**src/rtl/mux3_rr_sched.sv**
```systemverilog
// Round-robin scheduler for three burst requesters sharing a 3:1 mux; drives registered SL1/SL0.
// Optional forced release after MAX_BURST beats when MUX3_SCHED_BURST_LIMIT_EN is defined.
module mux3_rr_sched #(
   parameter int unsigned MAX_BURST = 8,
   parameter int unsigned CNT_W     = 4
) (
   input  logic             CK,
   input  logic             RN,
   input  logic [2:0]       REQ,
   input  logic [2:0]       LAST,
   input  logic             ACK,
   output logic [2:0]       GNT,
   output logic             SL0,
   output logic             SL1,
   output logic             VLD,
   output logic [CNT_W-1:0] BEAT_CNT
);

   typedef enum logic {S_IDLE, S_BUSY} state_t;

`ifdef MUX3_SCHED_BURST_LIMIT_EN
   localparam logic LIMIT_EN = 1'b1;
`else
   localparam logic LIMIT_EN = 1'b0;
`endif
   localparam logic [CNT_W-1:0] CNT_SAT = '1;
   localparam logic [CNT_W-1:0] LIMIT   = CNT_W'(MAX_BURST - 1);

   state_t           r_state, w_state_nxt;
   logic [2:0]       r_gnt, w_gnt_nxt;
   logic             r_sl0, r_sl1, w_sl0_nxt, w_sl1_nxt;
   logic             r_vld;
   logic [CNT_W-1:0] r_cnt, w_cnt_nxt;
   logic [1:0]       r_ptr, w_ptr_nxt, w_own, w_arb_ptr;
   logic [2:0]       w_arb;
   logic             w_limit, w_end, w_abort;

   // Priority order is ptr+1, ptr+2, ptr (mod 3).
   function automatic logic [2:0] f_arb(input logic [2:0] req, input logic [1:0] ptr);
      logic [2:0] g;
      g = '0;
      case (ptr)
         2'd0: begin
            if (req[1])      g = 3'b010;
            else if (req[2]) g = 3'b100;
            else if (req[0]) g = 3'b001;
         end
         2'd1: begin
            if (req[2])      g = 3'b100;
            else if (req[0]) g = 3'b001;
            else if (req[1]) g = 3'b010;
         end
         default: begin
            if (req[0])      g = 3'b001;
            else if (req[1]) g = 3'b010;
            else if (req[2]) g = 3'b100;
         end
      endcase
      return g;
   endfunction

   always_comb begin
      w_own     = r_gnt[2] ? 2'd2 : (r_gnt[1] ? 2'd1 : 2'd0);
      w_limit   = LIMIT_EN & (r_cnt == LIMIT);
      w_end     = ACK & (LAST[w_own] | w_limit);
      w_abort   = ~ACK & ~REQ[w_own];
      w_arb_ptr = (r_state == S_BUSY) ? w_own : r_ptr;
      w_arb     = f_arb(REQ, w_arb_ptr);
   end

   always_comb begin
      w_state_nxt = r_state;
      w_gnt_nxt   = r_gnt;
      w_sl0_nxt   = r_sl0;
      w_sl1_nxt   = r_sl1;
      w_cnt_nxt   = r_cnt;
      w_ptr_nxt   = r_ptr;
      case (r_state)
         S_IDLE: begin
            if (|REQ) begin
               w_state_nxt = S_BUSY;
               w_gnt_nxt   = w_arb;
               w_sl0_nxt   = w_arb[1];
               w_sl1_nxt   = w_arb[2];
               w_cnt_nxt   = '0;
            end
         end
         default: begin
            // Burst end and abort share the release path; arbitration already uses the owner as PTR.
            if (w_end || w_abort) begin
               w_ptr_nxt = w_own;
               w_cnt_nxt = '0;
               if (|REQ) begin
                  w_gnt_nxt = w_arb;
                  w_sl0_nxt = w_arb[1];
                  w_sl1_nxt = w_arb[2];
               end else begin
                  w_state_nxt = S_IDLE;
                  w_gnt_nxt   = '0;
               end
            end else if (ACK && (r_cnt != CNT_SAT)) begin
               w_cnt_nxt = r_cnt + 1'b1;
            end
         end
      endcase
   end

   always_ff @(posedge CK or negedge RN) begin
      if (!RN) begin
         r_state <= S_IDLE;
         r_gnt   <= '0;
         r_sl0   <= 1'b0;
         r_sl1   <= 1'b0;
         r_vld   <= 1'b0;
         r_cnt   <= '0;
         r_ptr   <= 2'd2;
      end else begin
         r_state <= w_state_nxt;
         r_gnt   <= w_gnt_nxt;
         r_sl0   <= w_sl0_nxt;
         r_sl1   <= w_sl1_nxt;
         r_vld   <= |w_gnt_nxt;
         r_cnt   <= w_cnt_nxt;
         r_ptr   <= w_ptr_nxt;
      end
   end

   assign GNT      = r_gnt;
   assign SL0      = r_sl0;
   assign SL1      = r_sl1;
   assign VLD      = r_vld;
   assign BEAT_CNT = r_cnt;

endmodule

```
**config.mk**
```make
export PLATFORM = asap7
export DESIGN_NAME = mux3_rr_sched
export DESIGN_NICKNAME = d
export VERILOG_FILES = /design/src/rtl/mux3_rr_sched.sv
export SDC_FILE = /design/constraint.sdc
export NUM_CORES = 1
export LEC_CHECK = 0
export ABC_AREA = 0
export BUFFER_PORTS_ARGS = -buffer_cell BUFx2_ASAP7_75t_R
export CORE_MARGIN = 2
export CORE_UTILIZATION = 40
export CORNER = BC
export CTS_CLUSTER_DIAMETER = 15
export DETAILED_ROUTE_END_ITERATION = 10
export GPL_ROUTABILITY_DRIVEN = 1
export HOLD_SLACK_MARGIN = 2.0
export PLACE_DENSITY = 0.74
export SLEW_MARGIN = 20
export SYNTH_ARGS = -nofsm -noshare
export SYNTH_HDL_FRONTEND = slang
export SYNTH_SLANG_ARGS = --single-unit
export TNS_END_PERCENT = 50
```
**constraint.sdc**
```tcl
# times in ps, capacitances in fF
create_clock -name CK -period 200 [get_ports CK]
set_clock_uncertainty 10 [all_clocks]
set_input_delay 30 -clock CK [delete_from_list [all_inputs] [get_ports CK]]
set_output_delay 30 -clock CK [all_outputs]
set_load 0.5 [all_outputs]
```
# == Yosys cells after proc, flatten, opt, wreduce, memory -nomap -nowiden ==
# Index checks and enable logic that the tools add are counted.
# op_classes
magnitude_cmp,1
eq_ne,4
addsub,1
n_reduce_logical,8
muxes,34
bitwise,4
# ops
cell,count
two-way mux 3 bit,10
two-way mux 4 bit,4
two-way mux 1 bit,13
two-way mux 2 bit,4
one-hot mux 3 bit (2 select lines),1
OR reduction 3 bit,2
"adder 4 x 1 -> 4 bit, second input constant",1
binary-select mux 1 bit (select 2 bit),2
"inequality test 4 bit, second input constant",1
AND reduction 2 bit,2
"less-than comparator 2 x 3 -> 1 bit, second input constant",1
"inequality test 3 x 1 -> 1 bit, second input constant",1
AND 1 bit,2
"equality test 2 x 1 -> 1 bit, second input constant",1
logical NOT 2 bit,1
"inequality test 2 x 1 -> 1 bit, second input constant",1
NOT 1 bit,2
nonzero test 2 bit,1
logical AND 1 bit,1
logical OR 1 bit,1
# word_totals
inputBits,9
register_bits,13
elab_cells,59
out_inout_bits,10

# == Logic depth before layout (Yosys ltp) ==
# Gate-level depths: netlist (run 1).
# depth
word_depth,10
mapped_depth,7
mapped_depth_nobuf,6

# == Worst setup path before layout (run 1) ==
# Ideal clock, no wire load.
# synth_path
path_kind,reg2reg
start,reg r_gnt[2] (netlist: GNT[2])
end,reg r_cnt[2] (netlist: BEAT_CNT[2])
t_required_ps,174.7
slack_ps,-13.5
synth_period_minus_slack_ps,213.5
t_arrival_ps,188.2
path_stages_with_launch,7
cell_sequence,DFFASRHQNx1 > AND2x2 > OA21x2 > OR4x1 > OR3x1 > OR4x1 > OAI21x1
# synth_via
elab_chain_len,8
elab_cells_between_ends,13
cone_classes,eq/ne: 1; mux: 7; bitwise: 3; reduce/logical: 2
# synth_rtl
element,line_no,source
start: declaration,30,"logic [2:0] r_gnt, w_gnt_nxt;"
start signal: assignment,119,r_gnt <= w_gnt_nxt;
two-way mux 2 bit *,63,w_own = r_gnt[2] ? 2'd2 : (r_gnt[1] ? 2'd1 : 2'd0);
binary-select mux 1 bit (select 2 bit),66,w_abort = ~ACK & ~REQ[w_own];
two-way mux 1 bit (not written as such),66,
NOT 1 bit,66,
AND 1 bit,66,
logical OR 1 bit *,90,if (w_end || w_abort) begin
inequality test 3 x 1 -> 1 bit (no source line) or two-way mux 4 bit (tied branches),n/a,
AND reduction 2 bit (no source line) or two-way mux 4 bit (tied branches),n/a,
end signal: assignment,123,r_cnt <= w_cnt_nxt;
end: declaration,33,"logic [CNT_W-1:0] r_cnt, w_cnt_nxt;"
# Mark *: on every way between the ends. The rest lies on a longest branch, timed or not. The select of a mux whose other input is x is not followed.
# A chain may end at the register's enable or synchronous reset.

# == Final worst setup path (run 1) ==
# Same ends and word-level chain as after synthesis.

==> results_dict.tcl, run 1 <==
set metrics [dict create \
    outcome "complete, but fails checks" \
    violations "negative setup slack" \
    fmax_mhz 4990 \
    wire_per_inst_um 1.40 \
    fin_tns_setup_ps -0.391 \
    initial_core_util_pct 43.7 \
    crit_chain "AND2x2 > OA21x2 > OR4x1 > OR3x1 > OR4x1 > OAI21x1" \
    hold_viol 0 \
    vias_per_cell 5.35 \
    r2r-start "GNT[2]" \
    final_cell_area_um2 17.1 \
    synth_top_area_share_pct 40.7 \
    synth.distinct_cells 25 \
    fin_crit_ps 200 \
    filler_cell_count 180 \
    cts_buffers 3 \
    cts.sinks 13 \
    drc_errors 0 \
    drive_above_1_share_pct 44.2 \
    min_path_type "in -> async" \
    yosysWarnings 1 \
    dp_hpwl_um 222 \
    r2r-end "BEAT_CNT[2]" \
    grt_pass1_wl_um 445 \
    r2r_setup_slack_ps -0.4 \
    grt_max_degree 11 \
    critPathKind "reg -> reg" \
    fin_ws_ps -0.391 \
    synth_area_um2 12.1 \
    ys_seq_area_share_pct 40.7 \
    synth-seq-cells 13 \
    arrival_ps 208 \
    ant_nets 0 \
    grt_overflow 0 \
    cts_max_level 1 \
    cp-end-kind "flip-flop" \
    crit_required_ps 208 \
    drt_iter0_markers 13 \
    dieArea_um2 90.3 \
    cts_buffer_depth 2 \
    max_slew_margin_pct 89.3 \
    finalHoldWorstSlack_ps 8.72 \
    cts_tree "built" \
    vias 990 \
    firstDrtPassIters 2 \
    setup_viol 1 \
    die_h_um 9.50 \
    routed_wl_um 259 \
    synth.area.top_cells "DFFASRHQNx1 (41%), OAI21x1 (6.7%), AND2x2 (5.1%), AO21x1 (5.1%), INVx1 (5.1%)" \
    ys.flop_type "DFFASRHQNx1" \
    worst_path_max_delay_cell "DFFASRHQNx1" \
    regArea_um2 4.93 \
    yosysMostFrequentCell "INVx1" \
    cp_top_family "simple AND/OR/NAND/NOR gates" \
    crit_top_cell "OR4x1" \
    std_cell_rows 19 \
    irDropWorstVdd_v 0.0133 \
    yosysTopAreaCell "DFFASRHQNx1" \
    clk_latency_ps 31 \
    critPathMaxFanout 4 \
    leakagePower_nw 8.87 \
    synthToLayoutAreaGrowth_pct 41.2 \
    multi_input_area_um2 6.24 \
    core_um2 27.7 \
    final_util_pct 61.7 \
    max_stage_delay_ps 53 \
    fin_crit_sh_pct 100 \
    drv_slew 0 \
    clkSlewWorstSetupHoldPaths_ps 19 \
    die_w_um 9.50 \
    clockRootBuffer "BUFx2" \
    grt_usage_pct 3.76 \
    top_level_ports 19 \
    syn_avg_cell_area_um2 0.132 \
    path_buf_inv 0 \
    rsz0062_at_grt "yes" \
    start_kind "flip-flop" \
    async_flop_share_pct 100 \
    placed_area_um2 16.5 \
    synthTopCellsByCount "INVx1 (14), DFFASRHQNx1 (13), AND2x2 (7), AO21x1 (7), OAI21x1 (7)" \
    synthCells 92 \
    nets 157 \
    io_buffers 18 \
    r2r_cells 6 \
    place.gp.congestion 0.502 \
    antenna_cells 0 \
    tightest_slew_ps 34.3 \
    power.density_nw_per_um2 33300 \
    max-cap-violations 0 \
    first_global_vias 980 \
]
stage by stage:
| stage | setup slack [ps] | cells | power [mW] |
|---|---|---|---|
| finish | -0.391 | 185 | 0.568 |
| global route | -7.02 | 185 | 0.594 |
| floorplan | -11.3 | 104 | 0.383 |
| detailed placement | -3.61 | 177 | 0.507 |
| global placement | -0.623 | 177 | 0.504 |
| CTS | -1.75 | 185 | 0.575 |
sequential cells by signal, summed over array words and instances, names as in the netlist:
register	flops
SL1	1
BEAT_CNT	4
r_ptr	2
GNT	3
r_state	1
SL0	1
VLD	1
worst max path at each step:
stage            from          end  slack, ps  cells after the start
2_1_floorplan  GNT[2]  BEAT_CNT[2]        -11                      6
3_3_place_gp      ACK  BEAT_CNT[2]       -0.6                      7
3_5_place_dp      ACK  BEAT_CNT[2]         -4                      7
4_1_cts        GNT[2]  BEAT_CNT[2]         -2                      6
5_1_grt        GNT[2]  BEAT_CNT[2]         -7                      7
6_report       GNT[2]  BEAT_CNT[2]       -0.4                      6
power by group:
| part | internal (mW) | switching (mW) | total, mW |
|---|---|---|---|
| Clock | 0.0266 | 0.0325 | 0.0591 |
| Sequential | 0.139 | 0.0264 | 0.166 |
| Combinational | 0.185 | 0.159 | 0.343 |
| Total | 0.351 | 0.217 | 0.568 |
final cells by class:
cell class	instances	area share, %
tap	38	6.48
inverter	15	3.92
timing repair buffer	41	19.2
clock buffer	4	1.71
tie	13	3.33
sequential	13	28.8
multi-input combinational	61	36.5
kinds of logic after synthesis:
group | share of synthesized area (%)
AOI/OAI and AO/OA | 24.6
buffers and inverters | 7.35
DFF | 40.7
other | 0.361
and+or+nand+nor | 27.0
worst reg2reg max path, stage by stage, from the launching register on:
cell and delay, ps:
DFFASRHQNx1 53, AND2x2 23, OA21x2 13, OR4x1 28
OR3x1 27, OR4x1 28, OAI21x1 7
routing by layer:
metal	global-route usage [%]	up-vias	routed length (um)
M1	-	405	-
M2	7.09	532	90
M3	8.12	41	136
M4	1.99	12	24
M5	0.917	0	9
M6	0	0	0
M7	0	-	0
cell usage in the layout, fill, tap and decap left out, types with 4 or more instances in the layout:
| cell | count |
|---|---|
| DFFASRHQNx1 | 13 |
| BUFx3 | 20 |
| AO21x1 | 7 |
| AND2x2 | 7 |
| INVx1 | 14 |
| NAND2x1 | 6 |
| NOR2x1 | 5 |
| OR4x1 | 4 |
| OA21x2 | 4 |
| BUFx2 | 25 |
| OAI21x1 | 7 |
| AOI21x1 | 4 |
| TIEHIx1 | 13 |
| OR3x1 | 4 |
repair_timing:
item                                    in CTS  in global routing
hold buffers                                 3                  0
setup buffers                                1                  0
pin swaps                                    7                  3
endpoints found under the setup margin       4                  6
gates resized for setup                      0                  0
hold endpoints to repair                    13                  0
No activity file was read; power rests on OpenSTA's default activity.
==> inputs of run 2 (changes only) <==
--- a/config.mk
+++ b/config.mk
@@ -9,2 +9,3 @@
 export BUFFER_PORTS_ARGS = -buffer_cell BUFx2_ASAP7_75t_R
+export CAP_MARGIN = 20
 export CORE_MARGIN = 2
--- a/constraint.sdc
+++ b/constraint.sdc
@@ -5,2 +5,2 @@
 set_output_delay 30 -clock CK [all_outputs]
-set_load 0.5 [all_outputs]
+set_load 5 [all_outputs]
==> run 2 against run 1 <==
Net effect: the flow now finishes without violations; non-clock buffer count fell by 6; wire length fell by 8.1%; combinational power rose by 12%; clock-buffer cell count did not move; critical path depth rose by 1; final cell count fell by 3.2%; fmax rose by 0.90%; first-iteration DRC count fell by 85%; sequential power barely moved; clock power fell by 1%; register-to-register slack improved by 2 ps; die area did not move.
==> results_dict.tcl, run 2 (synthesis gave the netlist of run 1 again) <==
set metrics [dict create \
    hold_viol 0 \
    dp_hpwl_um 202 \
    drc_errors 0 \
    wire_per_inst_um 1.33 \
    grt_pass1_wl_um 399 \
    setup_viol 0 \
    crit_required_ps 208 \
    final_cell_area_um2 16.7 \
    routed_wl_um 238 \
    clockRootBuffer "BUFx2" \
    firstDrtPassIters 2 \
    grt_overflow 0 \
    die_h_um 9.50 \
    cp_top_family "simple AND/OR/NAND/NOR gates" \
    gr-usage-m2_pct 6.74 \
    top_usage_layer "M3" \
    dpl.cell_count 172 \
    synthToLayoutAreaGrowth_pct 37.8 \
    dieArea_um2 90.3 \
    cts.sinks 13 \
    first_global_vias 899 \
    leakagePower_nw 8.61 \
    fmax_mhz 5040 \
    max_stage_delay_ps 47 \
    die_w_um 9.50 \
    drt_iter0_markers 2 \
    cts_buffer_depth 2 \
    layout_common_cells "BUFx2 (23), BUFx3 (15), INVx1 (14)" \
    vias_per_cell 5.43 \
    clkSlewWorstSetupHoldPaths_ps 18 \
    top_level_ports 19 \
    clk_latency_ps 30 \
    tightest_slew_ps 43.4 \
    ant_nets 0 \
    rsz0062_at_grt "yes" \
    max_slew_margin_pct 86.4 \
    core_um2 27.7 \
    filler_cell_count 159 \
    r2r-start "GNT[2]" \
    start_kind "flip-flop" \
    arrival_ps 207 \
    irDropWorstVdd_v 0.0145 \
    power.density_nw_per_um2 36500 \
    worst_path_max_delay_cell "DFFASRHQNx1" \
    r2r_cells 7 \
    r2r_setup_slack_ps 1 \
    dp_slack_ps -2.40 \
    cts_buffers 3 \
    nets 151 \
    antenna_cells 0 \
    placed_area_um2 16.1 \
    largest_register_ffs 4 \
    layoutNonFillerInstCount 179 \
    crit_top_cell "OR4x1" \
    place.gp.congestion 0.507 \
    fin_crit_ps 199 \
    io_buffers 18 \
    final_util_pct 60.2 \
    cts_tree "built" \
    outcome "complete, no violations" \
    grt_max_degree 14 \
    m4_usage_pct 1.59 \
    drv_slew 0 \
    cts_max_level 1 \
    std_cell_rows 19 \
    crit_chain "BUFx6f > INVx4 > AOI211x1 > OR4x1 > OR3x1 > OR4x1 > OAI21x1" \
    final_common_cell "BUFx2" \
    cp-end-kind "flip-flop" \
    fin_ws_ps 1.40 \
    drive_above_1_share_pct 41.8 \
    grt_usage_pct 3.39 \
    fin_crit_sh_pct 99.3 \
    critPathKind "reg -> reg" \
    min_path_type "in -> async" \
    initial_core_util_pct 43.7 \
    max-cap-violations 0 \
    r2r-end "BEAT_CNT[2]" \
    finalHoldWorstSlack_ps 1.51 \
    gr-usage-m3_pct 6.75 \
    critPathMaxFanout 5 \
    vias 972 \
    path_buf_inv 2 \
]
run 2: layout make-up:
type,instances,area [um2],area share (%)
Inverter,15,0.700,4.20
Tie cell,13,0.569,3.41
Multi-Input combinational cell,61,6.24,37.4
Timing Repair Buffer,35,2.84,17.0
Tap cell,38,1.11,6.64
Sequential cell,13,4.93,29.5
Clock buffer,4,0.292,1.75
run 2: metal layers:
layer	wire length (um)	vias to the layer above
M1	-	393
M2	86	527
M3	118	40
M4	21	12
M5	11	0
M6	0	0
M7	0	-
run 2: stage by stage:
step / setup TNS [ps] / total power, mW
5_1_grt: -7.66 / 0.631
2_1_floorplan: -10.0 / 0.433
3_3_place_gp: -0.369 / 0.540
3_5_place_dp: -4.13 / 0.543
6_report: 0 / 0.608
4_1_cts: 0 / 0.601
run 2: repair_timing:
item,in CTS,in global routing
endpoints found under the setup margin,0,5
resized for setup,0,2
hold endpoints to repair,13,0
hold buffers,1,0
setup buffers,0,2
run 2: worst max-delay path by stage:
stage	start	to	slack, ps	depth (start not counted)
4_1_cts	GNT[2]	BEAT_CNT[2]	0.4	7
3_5_place_dp	ACK	BEAT_CNT[2]	-2	7
6_report	GNT[2]	BEAT_CNT[2]	1	7
2_1_floorplan	GNT[2]	BEAT_CNT[2]	-10	6
5_1_grt	GNT[2]	BEAT_CNT[2]	-5	7
3_3_place_gp	ACK	BEAT_CNT[2]	-0.3	7
run 2: where the power goes:
| part | total [mW] | switching, mW | leakage, nW | internal (mW) |
|---|---|---|---|---|
| combinational | 0.383 | 0.206 | 6.99 | 0.178 |
| clock | 0.0585 | 0.0318 | 0.174 | 0.0266 |
| sequential | 0.166 | 0.0269 | 1.45 | 0.140 |
| total | 0.608 | 0.264 | 8.61 | 0.344 |
run 2: worst register-to-register path, stage by stage (launching register included):
cell	delay, ps
DFFASRHQNx1	47
BUFx6f	19
INVx4	7
AOI211x1	9
OR4x1	31
OR3x1	27
OR4x1	31
OAI21x1	6
==> inputs of run 3 (changes only) <==
- CORE_MARGIN: 2 -> not set
- REMOVE_ABC_BUFFERS: not set -> 1
==> run 3 against run 2 <==
Net effect: cell area grew 1.7%; final cell count up 2.2%; core utilization decreased by 2.6 points; critical path type unchanged; critical path depth down 1; hold slack better by 11 ps; clock power rose by 3%; global-route usage up 2.5 points; first-iteration DRC count decreased by 50%; via count rose by 2.1%; register-to-register slack about the same; clock-buffer cell count did not move; total power about the same.
==> results_dict.tcl, run 3 (synthesis gave the netlist of run 1 again) <==
set metrics [dict create \
    fin_ws_ps 0.631 \
    cts_max_level 1 \
    antenna_cells 0 \
    wire_per_inst_um 1.36 \
    std_cell_rows 20 \
    die_w_um 7.50 \
    cts_buffers 3 \
    grt_overflow 0 \
    nets 153 \
    cts.sinks 13 \
    die_h_um 7.50 \
    drt_iter0_markers 1 \
    grt_pass1_wl_um 429 \
    initial_core_util_pct 41.1 \
    finalPower_uw 608 \
    max_slew_margin_pct 86.4 \
    r2r-end "BEAT_CNT[2]" \
    grt_usage_pct 5.85 \
    hold_viol 0 \
    setup_viol 0 \
    r2r_setup_slack_ps 0.6 \
    r2r_cells 6 \
    filler_cell_count 158 \
    clk_latency_ps 31 \
    crit_required_ps 209 \
    drive_above_1_share_pct 42.7 \
    top_usage_layer "M3" \
    outcome "complete, no violations" \
    rsz0062_at_grt "yes" \
    drv_slew 0 \
    multi_input_area_um2 6.24 \
    gr-usage-m2_pct 11.6 \
    vias 992 \
    top_level_ports 19 \
    cp-end-kind "flip-flop" \
    r2r-start "GNT[2]" \
    fin_crit_ps 199 \
    regArea_um2 4.93 \
    vias_per_cell 5.42 \
    clkSlewWorstSetupHoldPaths_ps 20 \
    layout_common_cells "BUFx2 (24), BUFx3 (15), INVx1 (14)" \
    leakagePower_nw 8.79 \
    max-cap-violations 0 \
    fin_tns_setup_ps 0 \
    cts_buffer_depth 2 \
    place.gp.congestion 0.495 \
    dp_slack_ps -3.86 \
    start_kind "flip-flop" \
    m4_usage_pct 2.10 \
    io_buffers 18 \
    cts_tree "built" \
    power.density_nw_per_um2 35900 \
    placed_area_um2 16.3 \
    drc_errors 0 \
    core_um2 29.5 \
    critPathKind "reg -> reg" \
    largest_register_ffs 4 \
    tightest_slew_ps 43.7 \
    firstDrtPassIters 2 \
    ant_nets 0 \
    first_global_vias 999 \
    grt_max_degree 14 \
    dp_hpwl_um 195 \
    arrival_ps 209 \
    gr-usage-m3_pct 12.4 \
    final_cell_area_um2 17.0 \
    irDropWorstVdd_v 0.0149 \
    fmax_mhz 5020 \
    synthToLayoutAreaGrowth_pct 40.1 \
    clockRootBuffer "BUFx2" \
    min_path_type "in -> async" \
    fin_crit_sh_pct 99.7 \
    final_common_cell "BUFx2" \
    dieArea_um2 56.3 \
    critPathMaxFanout 3 \
    routed_wl_um 249 \
]
## run 3: critical path: stages, from the launching register on
cell and delay (ps):
DFFASRHQNx1 47, AND2x2 24, OA21x2 14, OR4x1 28, OR3x1 28, OR4x1 31, OAI21x1 6
## run 3: stage by stage
step / hold slack, ps / utilization (%) / std cells
after global placement: 24.5 / 55.2 / 175
after detailed placement: 24.4 / 55.2 / 175
after global routing: 12.7 / 57.6 / 183
final: 12.7 / 57.6 / 183
after CTS: 2.32 / 57.2 / 182
after floorplan: -5.79 / - / 102
## run 3: how the worst max path moves through the flow
stage	from	to	cells past startpoint
after global routing	GNT[2]	BEAT_CNT[2]	7
after CTS	GNT[2]	BEAT_CNT[2]	7
final	GNT[2]	BEAT_CNT[2]	6
after floorplan	GNT[2]	BEAT_CNT[2]	6
after global placement	ACK	BEAT_CNT[2]	7
after detailed placement	ACK	BEAT_CNT[2]	7
## run 3: cell type report
cell class                 instances  area share, %
timing repair buffer              37           18.1
clock buffer                       4           1.72
inverter                          15           4.13
tie                               13           3.35
sequential                        13           29.1
multi-input combinational         61           36.8
tap                               40           6.88
## run 3: power breakdown
group / switching (mW) / internal (mW) / leakage, nW / total, mW
clock: 0.0337 / 0.0266 / 0.174 / 0.0604
combinational: 0.207 / 0.174 / 7.16 / 0.380
sequential: 0.0280 / 0.139 / 1.45 / 0.167
total: 0.268 / 0.340 / 8.79 / 0.608
## run 3: timing repair
item | in CTS | in global routing
pin swaps | 2 | 5
endpoints found under the setup margin | 1 | 4
setup buffers | 2 | 0
hold endpoints to repair | 13 | 4
gates resized for setup | 0 | 2
hold buffers | 1 | 1
## run 3: per-layer routing
| layer | wire [um] | up-vias |
|---|---|---|
| M4 | 16 | 15 |
| M5 | 10 | 0 |
| M7 | 0 | - |
| M1 | - | 397 |
| M6 | 0 | 0 |
| M3 | 131 | 43 |
| M2 | 91 | 537 |
